[config.mk]
export PLATFORM = asap7
export DESIGN_NAME = sdram_read_addr_sequencer_flat
export DESIGN_NICKNAME = d
export VERILOG_FILES = /design/src/rtl/sdram_addr_pkg.sv /design/src/rtl/sdram_read_addr_sequencer_if.sv /design/src/rtl/sdram_read_addr_sequencer_counter.sv /design/src/rtl/sdram_read_addr_sequencer.sv /design/src/flat_wrapper.sv
export SDC_FILE = /design/constraint.sdc
export NUM_CORES = 1
export LEC_CHECK = 0
export BUFFER_PORTS_ARGS = -buffer_cell BUFx2_ASAP7_75t_R
export CAP_MARGIN = 20
export CORE_MARGIN = 1.5
export CORE_UTILIZATION = 45
export CORNER = WC
export CTS_CLUSTER_SIZE = 14
export DETAILED_ROUTE_END_ITERATION = 8
export PLACE_DENSITY = 0.72
export SLEW_MARGIN = 20
export SYNTH_ARGS = -nofsm -noshare
export SYNTH_HDL_FRONTEND = slang
export SYNTH_SLANG_ARGS = --single-unit
[constraint.sdc]
# times in ps, capacitances in fF
create_clock -name CLK -period 570 [get_ports CLK]
set_clock_uncertainty 10 [all_clocks]
set_input_delay 114 -clock CLK [delete_from_list [all_inputs] [get_ports CLK]]
set_output_delay 114 -clock CLK [all_outputs]
set_load 0.5 [all_outputs]
[src/rtl/sdram_addr_pkg.sv]
// Shared definitions for the SDRAM read-address path: sequencer state encoding,
// device geometry and default pointer widths.
package sdram_addr_pkg;

   typedef enum logic [1:0] {
      ST_IDLE = 2'd0,
      ST_RUN  = 2'd1,
      ST_HALT = 2'd2
   } seq_state_e;

   // SDRAM device geometry
   localparam int BANK_W = 2;
   localparam int ROW_W  = 13;
   localparam int COL_W  = 9;
   localparam int DATA_W = 16;

   localparam int DEF_ADDR_W = 18;
   localparam int DEF_CS_W   = 1;

   localparam logic [7:0] WRAP_CNT_MAX = 8'hFF;

endpackage

[src/rtl/sdram_read_addr_sequencer_if.sv]
// Control/status bundle between the readout controller (master) and the
// read-address sequencer (slave).
interface sdram_read_addr_sequencer_if
   import sdram_addr_pkg::*;
#(
   parameter int ADDR_W = DEF_ADDR_W,
   parameter int CS_W   = DEF_CS_W
);

   logic              START;
   logic              NEXT;
   logic              WRAP_MODE;
   logic [CS_W-1:0]   WR_CS;
   logic [ADDR_W-1:0] WR_ADDR;
   logic [ADDR_W-1:0] R_ADDRESS_OUT;
   logic [CS_W-1:0]   R_CHIP_SELECT;
   logic              R_VALID;
   logic              EMPTY;
   logic              DONE;
   logic [7:0]        WRAP_CNT;

   modport master (
      output START, NEXT, WRAP_MODE, WR_CS, WR_ADDR,
      input  R_ADDRESS_OUT, R_CHIP_SELECT, R_VALID, EMPTY, DONE, WRAP_CNT
   );

   modport slave (
      input  START, NEXT, WRAP_MODE, WR_CS, WR_ADDR,
      output R_ADDRESS_OUT, R_CHIP_SELECT, R_VALID, EMPTY, DONE, WRAP_CNT
   );

endinterface

[src/rtl/sdram_read_addr_sequencer_counter.sv]
// linear_addr_counter: ADDR_W-wide counter stepping by STEP, with enable,
// synchronous clear and a combinational "next step overflows" flag.
module linear_addr_counter #(
   parameter int ADDR_W = 18,
   parameter int STEP   = 1
) (
   input  logic              CLK,
   input  logic              RESET,
   input  logic              en,
   input  logic              clr,
   output logic [ADDR_W-1:0] addr,
   output logic              ovf
);

   localparam logic [ADDR_W:0] STEP_INC = (ADDR_W + 1)'(STEP);

   logic [ADDR_W:0] sum;

   // One extra bit catches the carry out of the address field.
   assign sum = {1'b0, addr} + STEP_INC;
   assign ovf = sum[ADDR_W];

   // NOTE: sequential state is written only with non-blocking assignments so
   // every flop samples pre-edge values regardless of process ordering.
   always_ff @(posedge CLK) begin
      if (!RESET || clr) begin
         addr <= '0;
      end else if (en) begin
         addr <= sum[ADDR_W-1:0];
      end
   end

endmodule

[src/rtl/sdram_read_addr_sequencer.sv]
// Read-address sequencer: walks {cs, address} across 2^CS_W devices with a
// start/halt FSM and wrap or stop-at-end. Optional overrun guard against the
// write pointer is enabled with `define SDRAM_READ_OVERRUN_GUARD_EN.
module sdram_read_addr_sequencer
   import sdram_addr_pkg::*;
#(
   parameter int ADDR_W = DEF_ADDR_W,
   parameter int CS_W   = DEF_CS_W,
   parameter int STEP   = 1
) (
   input logic CLK,
   input logic RESET,
   sdram_read_addr_sequencer_if.slave bus
);

   seq_state_e        state;
   seq_state_e        state_nxt;
   logic [ADDR_W-1:0] addr;
   logic              ovf;
   logic [CS_W-1:0]   cs;
   logic [7:0]        wrap_cnt;
   logic              empty;
   logic              last_cs;
   logic              advance;
   logic              halt_hit;
   logic              cnt_en;

`ifdef SDRAM_READ_OVERRUN_GUARD_EN
   assign empty = (state == ST_RUN) && ({cs, addr} == {bus.WR_CS, bus.WR_ADDR});
`else
   logic unused_wr;
   assign unused_wr = ^{bus.WR_CS, bus.WR_ADDR};
   assign empty     = 1'b0;
`endif

   // START outranks NEXT; the final overflow in stop mode freezes the pointer.
   assign last_cs  = (cs == {CS_W{1'b1}});
   assign advance  = (state == ST_RUN) && bus.NEXT && !empty && !bus.START;
   assign halt_hit = advance && ovf && last_cs && !bus.WRAP_MODE;
   assign cnt_en   = advance && !halt_hit;

   linear_addr_counter #(
      .ADDR_W (ADDR_W),
      .STEP   (STEP)
   ) u_addr_cnt (
      .CLK   (CLK),
      .RESET (RESET),
      .en    (cnt_en),
      .clr   (bus.START),
      .addr  (addr),
      .ovf   (ovf)
   );

   always_ff @(posedge CLK) begin
      if (!RESET) begin
         cs       <= '0;
         wrap_cnt <= '0;
      end else if (bus.START) begin
         cs       <= '0;
         wrap_cnt <= '0;
      end else if (cnt_en && ovf) begin
         cs <= cs + CS_W'(1);
         if (last_cs && wrap_cnt != WRAP_CNT_MAX) begin
            wrap_cnt <= wrap_cnt + 8'd1;
         end
      end
   end

   always_ff @(posedge CLK) begin
      if (!RESET) begin
         state <= ST_IDLE;
      end else begin
         state <= state_nxt;
      end
   end

   // NOTE: every always_comb output gets a default first so no path can
   // leave it unassigned and infer a latch.
   always_comb begin
      state_nxt = state;
      case (state)
         ST_IDLE: if (bus.START) state_nxt = ST_RUN;
         ST_RUN: begin
            if (bus.START)     state_nxt = ST_RUN;
            else if (halt_hit) state_nxt = ST_HALT;
         end
         ST_HALT: if (bus.START) state_nxt = ST_RUN;
         default: state_nxt = ST_IDLE;
      endcase
   end

   always_comb begin
      bus.R_VALID = 1'b0;
      bus.DONE    = 1'b0;
      case (state)
         ST_RUN:  bus.R_VALID = 1'b1;
         ST_HALT: bus.DONE    = 1'b1;
         default: ;
      endcase
   end

   assign bus.R_ADDRESS_OUT = addr;
   assign bus.R_CHIP_SELECT = cs;
   assign bus.EMPTY         = empty;
   assign bus.WRAP_CNT      = wrap_cnt;

endmodule

[src/flat_wrapper.sv]
// flat-port wrapper written by rule: the top's interface ports become plain ports
module sdram_read_addr_sequencer_flat import sdram_addr_pkg::*;
#(
   parameter int ADDR_W = DEF_ADDR_W,
   parameter int CS_W   = DEF_CS_W,
   parameter int STEP   = 1
)
  (CLK, RESET, bus_START, bus_NEXT, bus_WRAP_MODE, bus_WR_CS, bus_WR_ADDR, bus_R_ADDRESS_OUT, bus_R_CHIP_SELECT, bus_R_VALID, bus_EMPTY, bus_DONE, bus_WRAP_CNT);
  sdram_read_addr_sequencer_if #(.ADDR_W(ADDR_W), .CS_W(CS_W)) bus_i ();
  input logic CLK;
  input logic RESET;
  input wire logic [$bits(bus_i.START)-1:0] bus_START;
  input wire logic [$bits(bus_i.NEXT)-1:0] bus_NEXT;
  input wire logic [$bits(bus_i.WRAP_MODE)-1:0] bus_WRAP_MODE;
  input wire logic [$bits(bus_i.WR_CS)-1:0] bus_WR_CS;
  input wire logic [$bits(bus_i.WR_ADDR)-1:0] bus_WR_ADDR;
  output wire logic [$bits(bus_i.R_ADDRESS_OUT)-1:0] bus_R_ADDRESS_OUT;
  output wire logic [$bits(bus_i.R_CHIP_SELECT)-1:0] bus_R_CHIP_SELECT;
  output wire logic [$bits(bus_i.R_VALID)-1:0] bus_R_VALID;
  output wire logic [$bits(bus_i.EMPTY)-1:0] bus_EMPTY;
  output wire logic [$bits(bus_i.DONE)-1:0] bus_DONE;
  output wire logic [$bits(bus_i.WRAP_CNT)-1:0] bus_WRAP_CNT;
  assign bus_i.START = bus_START;
  assign bus_i.NEXT = bus_NEXT;
  assign bus_i.WRAP_MODE = bus_WRAP_MODE;
  assign bus_i.WR_CS = bus_WR_CS;
  assign bus_i.WR_ADDR = bus_WR_ADDR;
  assign bus_R_ADDRESS_OUT = bus_i.R_ADDRESS_OUT;
  assign bus_R_CHIP_SELECT = bus_i.R_CHIP_SELECT;
  assign bus_R_VALID = bus_i.R_VALID;
  assign bus_EMPTY = bus_i.EMPTY;
  assign bus_DONE = bus_i.DONE;
  assign bus_WRAP_CNT = bus_i.WRAP_CNT;
  sdram_read_addr_sequencer #(.ADDR_W(ADDR_W), .CS_W(CS_W), .STEP(STEP)) u_core (.CLK(CLK), .RESET(RESET), .bus(bus_i));
endmodule
==> summary.md, run 1 <==
| Metric | Value |
|---|---|
| Crit path max fanout | `10` |
| Cts hold-fix bufs | `0` |
| Vias in the first global route | `1507` |
| Max clock buf depth | `2` |
| Max-slew violation count | `0` |
| Initial cell density of the core | `47.5%` |
| Final setup viols | `0` |
| Mean Syn Cell Area | `0.121 um2` |
| Main synth FF type | `DFFHQNx1` |
| Data required, critical path | `611 ps` |
| DR iter-0 viols | `11` |
| Most frequent cells after synthesis | `INVx1 (34), DFFHQNx1 (29), OAI21x1 (18), OR3x1 (15), BUFx2 (13)` |
| Pleak | `352 nW` |
| Seq cells post-synth | `29` |
| Setup crit start kind | `flop` |
| Grt ovf | `0` |
| Drc violations | `0` |
| Comb pwr share | `4.2%` |
| Dpl hpwl | `302 um` |
| TritonCTS clock tree | `done` |
| Antenna Nets Post-Route | `0` |
| Switching Power | `0.0175 mW` |
| Clock buffer count from CTS | `5` |
| Clock power share | `34.3%` |
| Power density cells | `2970 nW/um2` |
| Fraction of registers with async set/reset | `0%` |
| Die span in y | `10.1 um` |
| Critical path class | `flop to flop` |
| Final Hold Fails | `0` |
| IO buf count | `33` |
| Clock root buffer master | `BUFx2` |
| Yosys cell types | `29` |
| Clk slew on worst S/H paths | `41 ps` |
| Worst Setup SP | `u_core.u_addr_cnt.addr[8]` |
| N_diodes | `0` |
| Share of cells above drive strength 1 | `37.4%` |
| Rel. slew slack | `54.7%` |
| Vias/cell | `6.02` |
| WL per Instance | `1.47 um` |
| Seq/Total Area, Yosys | `37.3%` |
| Cell Area, Synth | `22.7 um2` |
| Reg-to-Reg Start | `u_core.u_addr_cnt.addr[8]` |
| Unrepaired setup endpoints after global routing | `no` |
| Period utilisation layout | `86.6%` |
| Part of the power in registers | `61.5%` |
| Peak supply drop | `664 uV` |
| Outcome | `completed` |
| Synth area leaders | `DFFHQNx1 (37%), OAI21x1 (9.3%), INVx1 (6.6%)` |
| Core area | `47.7 um2` |
| Slew @ Worst Pin | `145 ps` |
| Nets | `237` |
| Skew-Pair Late Insertion Delay | `73 ps` |
| Tot GR Track Use | `4.87%` |
| YS warnings | `1` |
| Hold Slack | `67.4 ps` |
| Total clock sinks | `29` |
| Switch share | `22.7%` |
| Most instantiated library cell after synthesis | `INVx1` |
| Post-route minimum period | `494 ps` |
| TritonRoute pass-1 iters | `3` |
| Worst hold path startpoint | `RESET` |
| Area leader, netlist | `DFFHQNx1` |
| Sum of negative setup slack | `0 ps` |
| Syn Nets | `211` |
| Nature of the critical path endpoint | `flop` |
| Area grow syn2layout | `14.5%` |
| Resized Gates After CTS | `0` |
| I/O pin cnt | `54` |
| Die X | `10.1 um` |
| First-pass GRT wire length | `642 um` |
| Row cnt | `25` |
| Mapped Cells | `187` |
| Worst path arrival time | `535 ps` |
| Number of post-CTS setup repair buffers | `0` |
| P_int | `0.0593 mW` |
| M3 usage | `8.96%` |
| HP Class | `primary input to flop` |
| Most Crowded Layer GR | `M2` |
| Grt M2 use | `10.1%` |
| Fmax | `2020 MHz` |
| Vias | `1589` |
| Top cell type's share of synthesized area | `37.3%` |
| Full die area | `102 um2` |
| Final Wtd Congestion | `0.512` |
| Drt total wl | `388 um` |
| H-tree depth | `2` |
| Maxcap violations | `0` |
| Largest net degree at the start of global routing | `27` |
| M4 Usage GRT | `2.90%` |
-- worst paths after layout --
kind	to	slack, ps	depth (start not counted)
max	u_core.bus.WRAP_CNT[7]	76	5
min	u_core.bus.WRAP_CNT[7]	67	3
min reg2reg	u_core.bus.WRAP_CNT[7]	74	1
max reg2reg	u_core.bus.WRAP_CNT[7]	76	5
-- metrics by stage --
| step | std cells | utilization, % | instance area, um2 | power, mW | setup slack, ps |
|---|---|---|---|---|---|
| 6_report | 264 | 54.4 | 26.0 | 0.0772 | 76.1 |
| 3_3_place_gp | 256 | 53.2 | 25.4 | 0.0528 | 80.8 |
| 4_1_cts | 264 | 54.4 | 26.0 | 0.0774 | 75.5 |
| 3_5_place_dp | 256 | 53.2 | 25.4 | 0.0528 | 80.8 |
| 5_1_grt | 264 | 54.4 | 26.0 | 0.0791 | 63.2 |
| 2_1_floorplan | 187 | - | 22.7 | 0.0520 | 114 |
-- logic make-up after synthesis --
logic type	after synthesis	synth area share [%]
buffers and inverters	51	12.5
flip-flops	29	37.3
AND/OR/NAND/NOR	63	26.7
XOR/XNOR	5	3.54
AO/OA/AOI/OAI	38	19.7
other	1	0.193
-- cells in the final DEF, fill, tap and decap left out, types with 5 or more instances in the layout --
cell type	instances
BUFx2	43
INVx1	34
DFFHQNx1	29
OAI21x1	18
OR3x1	15
OA211x2	9
AND2x2	8
OR4x1	8
AND3x1	7
AOI21x1	6
XNOR2x2	5
-- flip-flops by register name (all words and copies together) (netlist names) --
register                  count
u_core.state                  2
u_core.u_addr_cnt.addr       18
u_core.bus.R_CHIP_SELECT      1
u_core.bus.WRAP_CNT           8
-- power groups by stage --
stage	Combinational, mW	Sequential [mW]	Clock (mW)
finish	0.00324	0.0475	0.0265
global route	0.00343	0.0475	0.0282
detailed placement	0.00325	0.0495	0
global placement	0.00324	0.0495	0
floorplan	0.00252	0.0495	0
CTS	0.00325	0.0475	0.0266
-- cell type report --
class / count / area, um2
Tie cell: 1 / 0.0437
Inverter: 35 / 1.55
Timing Repair Buffer: 35 / 2.55
Tap cell: 50 / 1.46
Multi-Input combinational cell: 106 / 11.3
Fill cell: 282 / 21.8
Sequential cell: 29 / 8.46
Clock buffer: 8 / 0.583
-- routing by layer --
metal  part of all wire (%)  vias up  wire length [um]
M1                        -      674                 -
M2                       40      824               157
M3                       46       69               180
M4                      8.5       22                33
M5                      4.6        0                18
M6                        0        0                 0
M7                        0        -                 0
-- worst max-delay path: stages, from the launching register on --
cell and delay, ps:
DFFHQNx1 106, OR4x1 90, OR4x1 68, OR4x1 106, OR4x1 72, AOI21x1 19
No activity file was read; power rests on OpenSTA's default activity.
==> inputs of run 2 (changes only) <==
--- a/config.mk
+++ b/config.mk
@@ -5,9 +5,9 @@
 export SDC_FILE = /design/constraint.sdc
 export NUM_CORES = 1
 export LEC_CHECK = 0
-export BUFFER_PORTS_ARGS = -buffer_cell BUFx2_ASAP7_75t_R
+export BUFFER_PORTS_ARGS = -buffer_cell BUFx4_ASAP7_75t_R
 export CAP_MARGIN = 20
-export CORE_MARGIN = 1.5
+export CORE_MARGIN = 2
 export CORE_UTILIZATION = 45
 export CORNER = WC
 export CTS_CLUSTER_SIZE = 14
==> summary.md, run 2 (synthesis gave the netlist of run 1 again) <==
| Metric | Value |
|---|---|
| Peak supply drop | `555 uV` |
| Switching Power | `0.0184 mW` |
| Part of the power in registers | `60.3%` |
| Skew-Pair Late Insertion Delay | `75 ps` |
| Dpl cell area | `26.3 um2` |
| Max-slew violation count | `0` |
| Unrepaired setup endpoints after global routing | `no` |
| Drc violations | `0` |
| Pleak | `410 nW` |
| Reg with most FFs | `u_core.u_addr_cnt.addr` |
| Largest net degree at the start of global routing | `27` |
| WL per Instance | `1.62 um` |
| Setup WS pre-CTS | `55.8 ps` |
| Switch share | `23.3%` |
| TritonCTS clock tree | `done` |
| Nets | `236` |
| Final Wtd Congestion | `0.534` |
| Final setup viols | `0` |
| Fin cells | `263` |
| Full die area | `123 um2` |
| Die span in y | `11.1 um` |
| Final Util | `56.8%` |
| Power density cells | `2930 nW/um2` |
| Cts hold-fix bufs | `0` |
| Hold Slack | `73.3 ps` |
| Maxcap violations | `0` |
| Commonest non-fill, non-tap cell in the layout | `INVx1` |
| Tot GR Track Use | `4.24%` |
| Max clock buf depth | `2` |
| Clk slew on worst S/H paths | `44 ps` |
| Number of post-CTS setup repair buffers | `0` |
| Clock buffer count from CTS | `5` |
| Period utilisation layout | `86.4%` |
| Crit path max fanout | `10` |
| Resized Gates After CTS | `0` |
| Vias | `1640` |
| TritonRoute pass-1 iters | `3` |
| Sum of negative setup slack | `0 ps` |
| Initial cell density of the core | `47.8%` |
| Antenna Nets Post-Route | `0` |
| Slew @ Worst Pin | `147 ps` |
| DR iter-0 viols | `49` |
| Most frequent cells in the layout | `INVx1 (34), BUFx4 (33), DFFHQNx1 (29)` |
| N_diodes | `0` |
| Rel. slew slack | `54.2%` |
| Largest register FFs | `18` |
| Total clock sinks | `29` |
| Setup crit start kind | `flop` |
| Fmax | `2030 MHz` |
| Final Hold Fails | `0` |
| Nature of the critical path endpoint | `flop` |
| Total power | `0.0788 mW` |
| Critical path class | `flop to flop` |
| Row cnt | `25` |
| Die X | `11.1 um` |
| Drt total wl | `427 um` |
| Area grow syn2layout | `18.6%` |
| Post-route minimum period | `493 ps` |
| Vias in the first global route | `1550` |
| IO buf count | `33` |
| Clock power share | `35.2%` |
| Share of cells above drive strength 1 | `37.1%` |
| Clock root buffer master | `BUFx2` |
| Core area | `47.4 um2` |
| Final instance area | `26.9 um2` |
| Grt ovf | `0` |
| Cells after DPL | `255` |
| P_int | `0.0600 mW` |
| First-pass GRT wire length | `687 um` |
| HP Class | `flop to flop` |
| H-tree depth | `2` |
| Vias/cell | `6.24` |
| I/O pin cnt | `54` |
| Data required, critical path | `613 ps` |
| Outcome | `completed` |
| Final worst slack | `77.4 ps` |
| Comb pwr share | `4.5%` |
| Worst path arrival time | `536 ps` |
| Dpl hpwl | `343 um` |
==> run 2: critical path, cell delays in order (launching register included) <==
cell	delay (ps)
DFFHQNx1	108
OR4x1	89
OR4x1	66
OR4x1	107
OR4x1	73
AOI21x1	19
==> run 2: per-layer routing <==
metal / global-route usage (%) / routed length, um
M2: 7.91 / 156
M5: 1.37 / 12
M4: 2.38 / 43
M3: 8.89 / 214
M6: 0 / 0
M7: 0 / 0
==> run 2: layout make-up <==
cell class              instances  area [um2]
clock buffers                   7       0.554
clock inverters                 1      0.0729
fillers                       278        20.5
inverters                      35        1.55
multi-input cells             106        11.3
flip-flops and latches         29        8.46
well taps                      50        1.46
tie cells                       1      0.0437
repair buffers                 34        3.44
==> run 2: power groups by stage <==
stage / Sequential (mW) / Clock, mW / Combinational, mW
floorplan: 0.0495 / 0 / 0.00252
CTS: 0.0475 / 0.0279 / 0.00357
global route: 0.0475 / 0.0295 / 0.00375
global placement: 0.0495 / 0 / 0.00349
detailed placement: 0.0495 / 0 / 0.00356
finish: 0.0475 / 0.0277 / 0.00354
==> run 2: path summary, 6_finish.rpt <==
| path | to | slack [ps] | cells after the start | from |
|---|---|---|---|---|
| max | u_core.bus.WRAP_CNT[7] | 77 | 5 | u_core.u_addr_cnt.addr[10] |
| min | u_core.u_addr_cnt.addr[13] | 73 | 1 | u_core.u_addr_cnt.addr[13] |
| max reg2reg | u_core.bus.WRAP_CNT[7] | 77 | 5 | u_core.u_addr_cnt.addr[10] |
| min reg2reg | u_core.u_addr_cnt.addr[13] | 73 | 1 | u_core.u_addr_cnt.addr[13] |
==> inputs of run 3 (changes only) <==
--- a/config.mk
+++ b/config.mk
@@ -12,8 +12,7 @@
 export CORNER = WC
 export CTS_CLUSTER_SIZE = 14
 export DETAILED_ROUTE_END_ITERATION = 8
-export PLACE_DENSITY = 0.72
-export SLEW_MARGIN = 20
+export PLACE_DENSITY_LB_ADDON = 0.15
 export SYNTH_ARGS = -nofsm -noshare
 export SYNTH_HDL_FRONTEND = slang
 export SYNTH_SLANG_ARGS = --single-unit
==> summary.md, run 3 (synthesis gave the netlist of run 1 again) <==
| Metric | Value |
|---|---|
| Outcome | `completed` |
| TritonCTS clock tree | `done` |
| Drt total wl | `435 um` |
| Sequential standard cell area | `8.46 um2` |
| Final instance area | `27.1 um2` |
| TritonRoute pass-1 iters | `3` |
| Peak supply drop | `964 uV` |
| N_diodes | `0` |
| Cts hold-fix bufs | `0` |
| Nets | `236` |
| Worst path most repeated cell | `OR4x1` |
| Rel. slew slack | `54.3%` |
| First-pass GRT wire length | `698 um` |
| Dpl cell area | `26.3 um2` |
| Full die area | `123 um2` |
| Unrepaired setup endpoints after global routing | `no` |
| Filler cell count | `281` |
| Reg with most FFs | `u_core.u_addr_cnt.addr` |
| WL per Instance | `1.65 um` |
| Crit path max fanout | `10` |
| Maxcap violations | `0` |
| Sum of negative setup slack | `0 ps` |
| Setup crit start kind | `flop` |
| Final Hold Fails | `0` |
| Dpl hpwl | `343 um` |
| Commonest non-fill, non-tap cell in the layout | `INVx1` |
| Antenna Nets Post-Route | `0` |
| WL M4 | `36 um` |
| Number of post-CTS setup repair buffers | `0` |
| Share of cells above drive strength 1 | `37.1%` |
| Multi-input logic area | `11.3 um2` |
| Tot GR Track Use | `4.40%` |
| Resized Gates After CTS | `0` |
| Die span in y | `11.1 um` |
| Vias/cell | `6.32` |
| Final Wtd Congestion | `0.525` |
| Max clock buf depth | `2` |
| Clock root buffer master | `BUFx2` |
| Hold Slack | `74.6 ps` |
| Max-slew violation count | `0` |
| WL M2 | `174 um` |
| Drc violations | `0` |
| Largest register FFs | `18` |
| Row cnt | `25` |
| Clock buffer count from CTS | `5` |
| Worst path arrival time | `543 ps` |
| Nature of the critical path endpoint | `flop` |
| Die X | `11.1 um` |
| Vias | `1661` |
| Final Util | `57.1%` |
| Setup WS pre-CTS | `53.9 ps` |
| DR iter-0 viols | `41` |
| Clk slew on worst S/H paths | `47 ps` |
| I/O pin cnt | `54` |
| Fmax | `1990 MHz` |
| Most frequent cells in the layout | `INVx1 (34), BUFx4 (33), DFFHQNx1 (29)` |
| CP max-delay cell | `OR4x1` |
| Initial cell density of the core | `47.8%` |
| Largest stage delay, worst path | `108 ps` |
| Pleak | `414 nW` |
| Slew @ Worst Pin | `146 ps` |
| Vias in the first global route | `1524` |
| Period utilisation layout | `88.0%` |
| Area grow syn2layout | `19.4%` |
| Worst-path cell chain | `OR4x1 -> OR4x1 -> OR4x1 -> OR4x1 -> AOI21x1` |
| Data required, critical path | `611 ps` |
| Critical path class | `flop to flop` |
| Final setup viols | `0` |
| Power density cells | `3160 nW/um2` |
| HP Class | `flop to flop` |
| M3 wire len | `210 um` |
| R2R setup slack | `69 ps` |
| Core area | `47.4 um2` |
| Final worst slack | `68.7 ps` |
| Total clock sinks | `29` |
| Grt ovf | `0` |
| Post-route minimum period | `501 ps` |
| H-tree depth | `2` |
| Largest net degree at the start of global routing | `27` |
| IO buf count | `33` |
| Skew-Pair Late Insertion Delay | `75 ps` |
[run 3: cell count changes in the layout (fill, tap and decap cells not counted), sizes merged]
cell,change
BUF,+1
INV,-1
[run 3: layout make-up]
class,count,area share [%]
Inverter,35,5.71
Tie cell,1,0.162
Clock buffer,8,2.96
Timing Repair Buffer,34,12.7
Multi-Input combinational cell,106,41.8
Tap cell,50,5.39
Sequential cell,29,31.2
[run 3: metal layers]
metal	global-route usage (%)	part of all wire (%)
M7	0	0
M6	0	0
M5	1.24	3.2
M3	8.52	48
M4	2.61	8.3
M2	9.04	40
[run 3: worst paths after layout]
kind	start	endpoint	cells past startpoint
worst max-delay path	u_core.u_addr_cnt.addr[8]	u_core.bus.WRAP_CNT[7]	5
worst min-delay path	u_core.bus.WRAP_CNT[7]	u_core.bus.WRAP_CNT[7]	1
worst max register to register	u_core.u_addr_cnt.addr[8]	u_core.bus.WRAP_CNT[7]	5
worst min register to register	u_core.bus.WRAP_CNT[7]	u_core.bus.WRAP_CNT[7]	1
[run 3: where the power goes]
part	switching, mW	internal, mW	total (mW)
combinational	0.00177	0.00144	0.00354
sequential	0.000227	0.0472	0.0475
clock	0.0168	0.0177	0.0344
[run 3: worst max-delay path: cells and delay by family, from the launching register on]
family | cells | cell delay, ps
AOI/OAI and AO/OA | 1 | 20
and+or+nand+nor | 4 | 339
DFF | 1 | 107
[run 3: stage by stage]
stage,cells,total power [mW]
floorplan,187,0.0520
global placement,255,0.0531
detailed placement,255,0.0531
CTS,263,0.0858
global route,263,0.0874
finish,263,0.0855
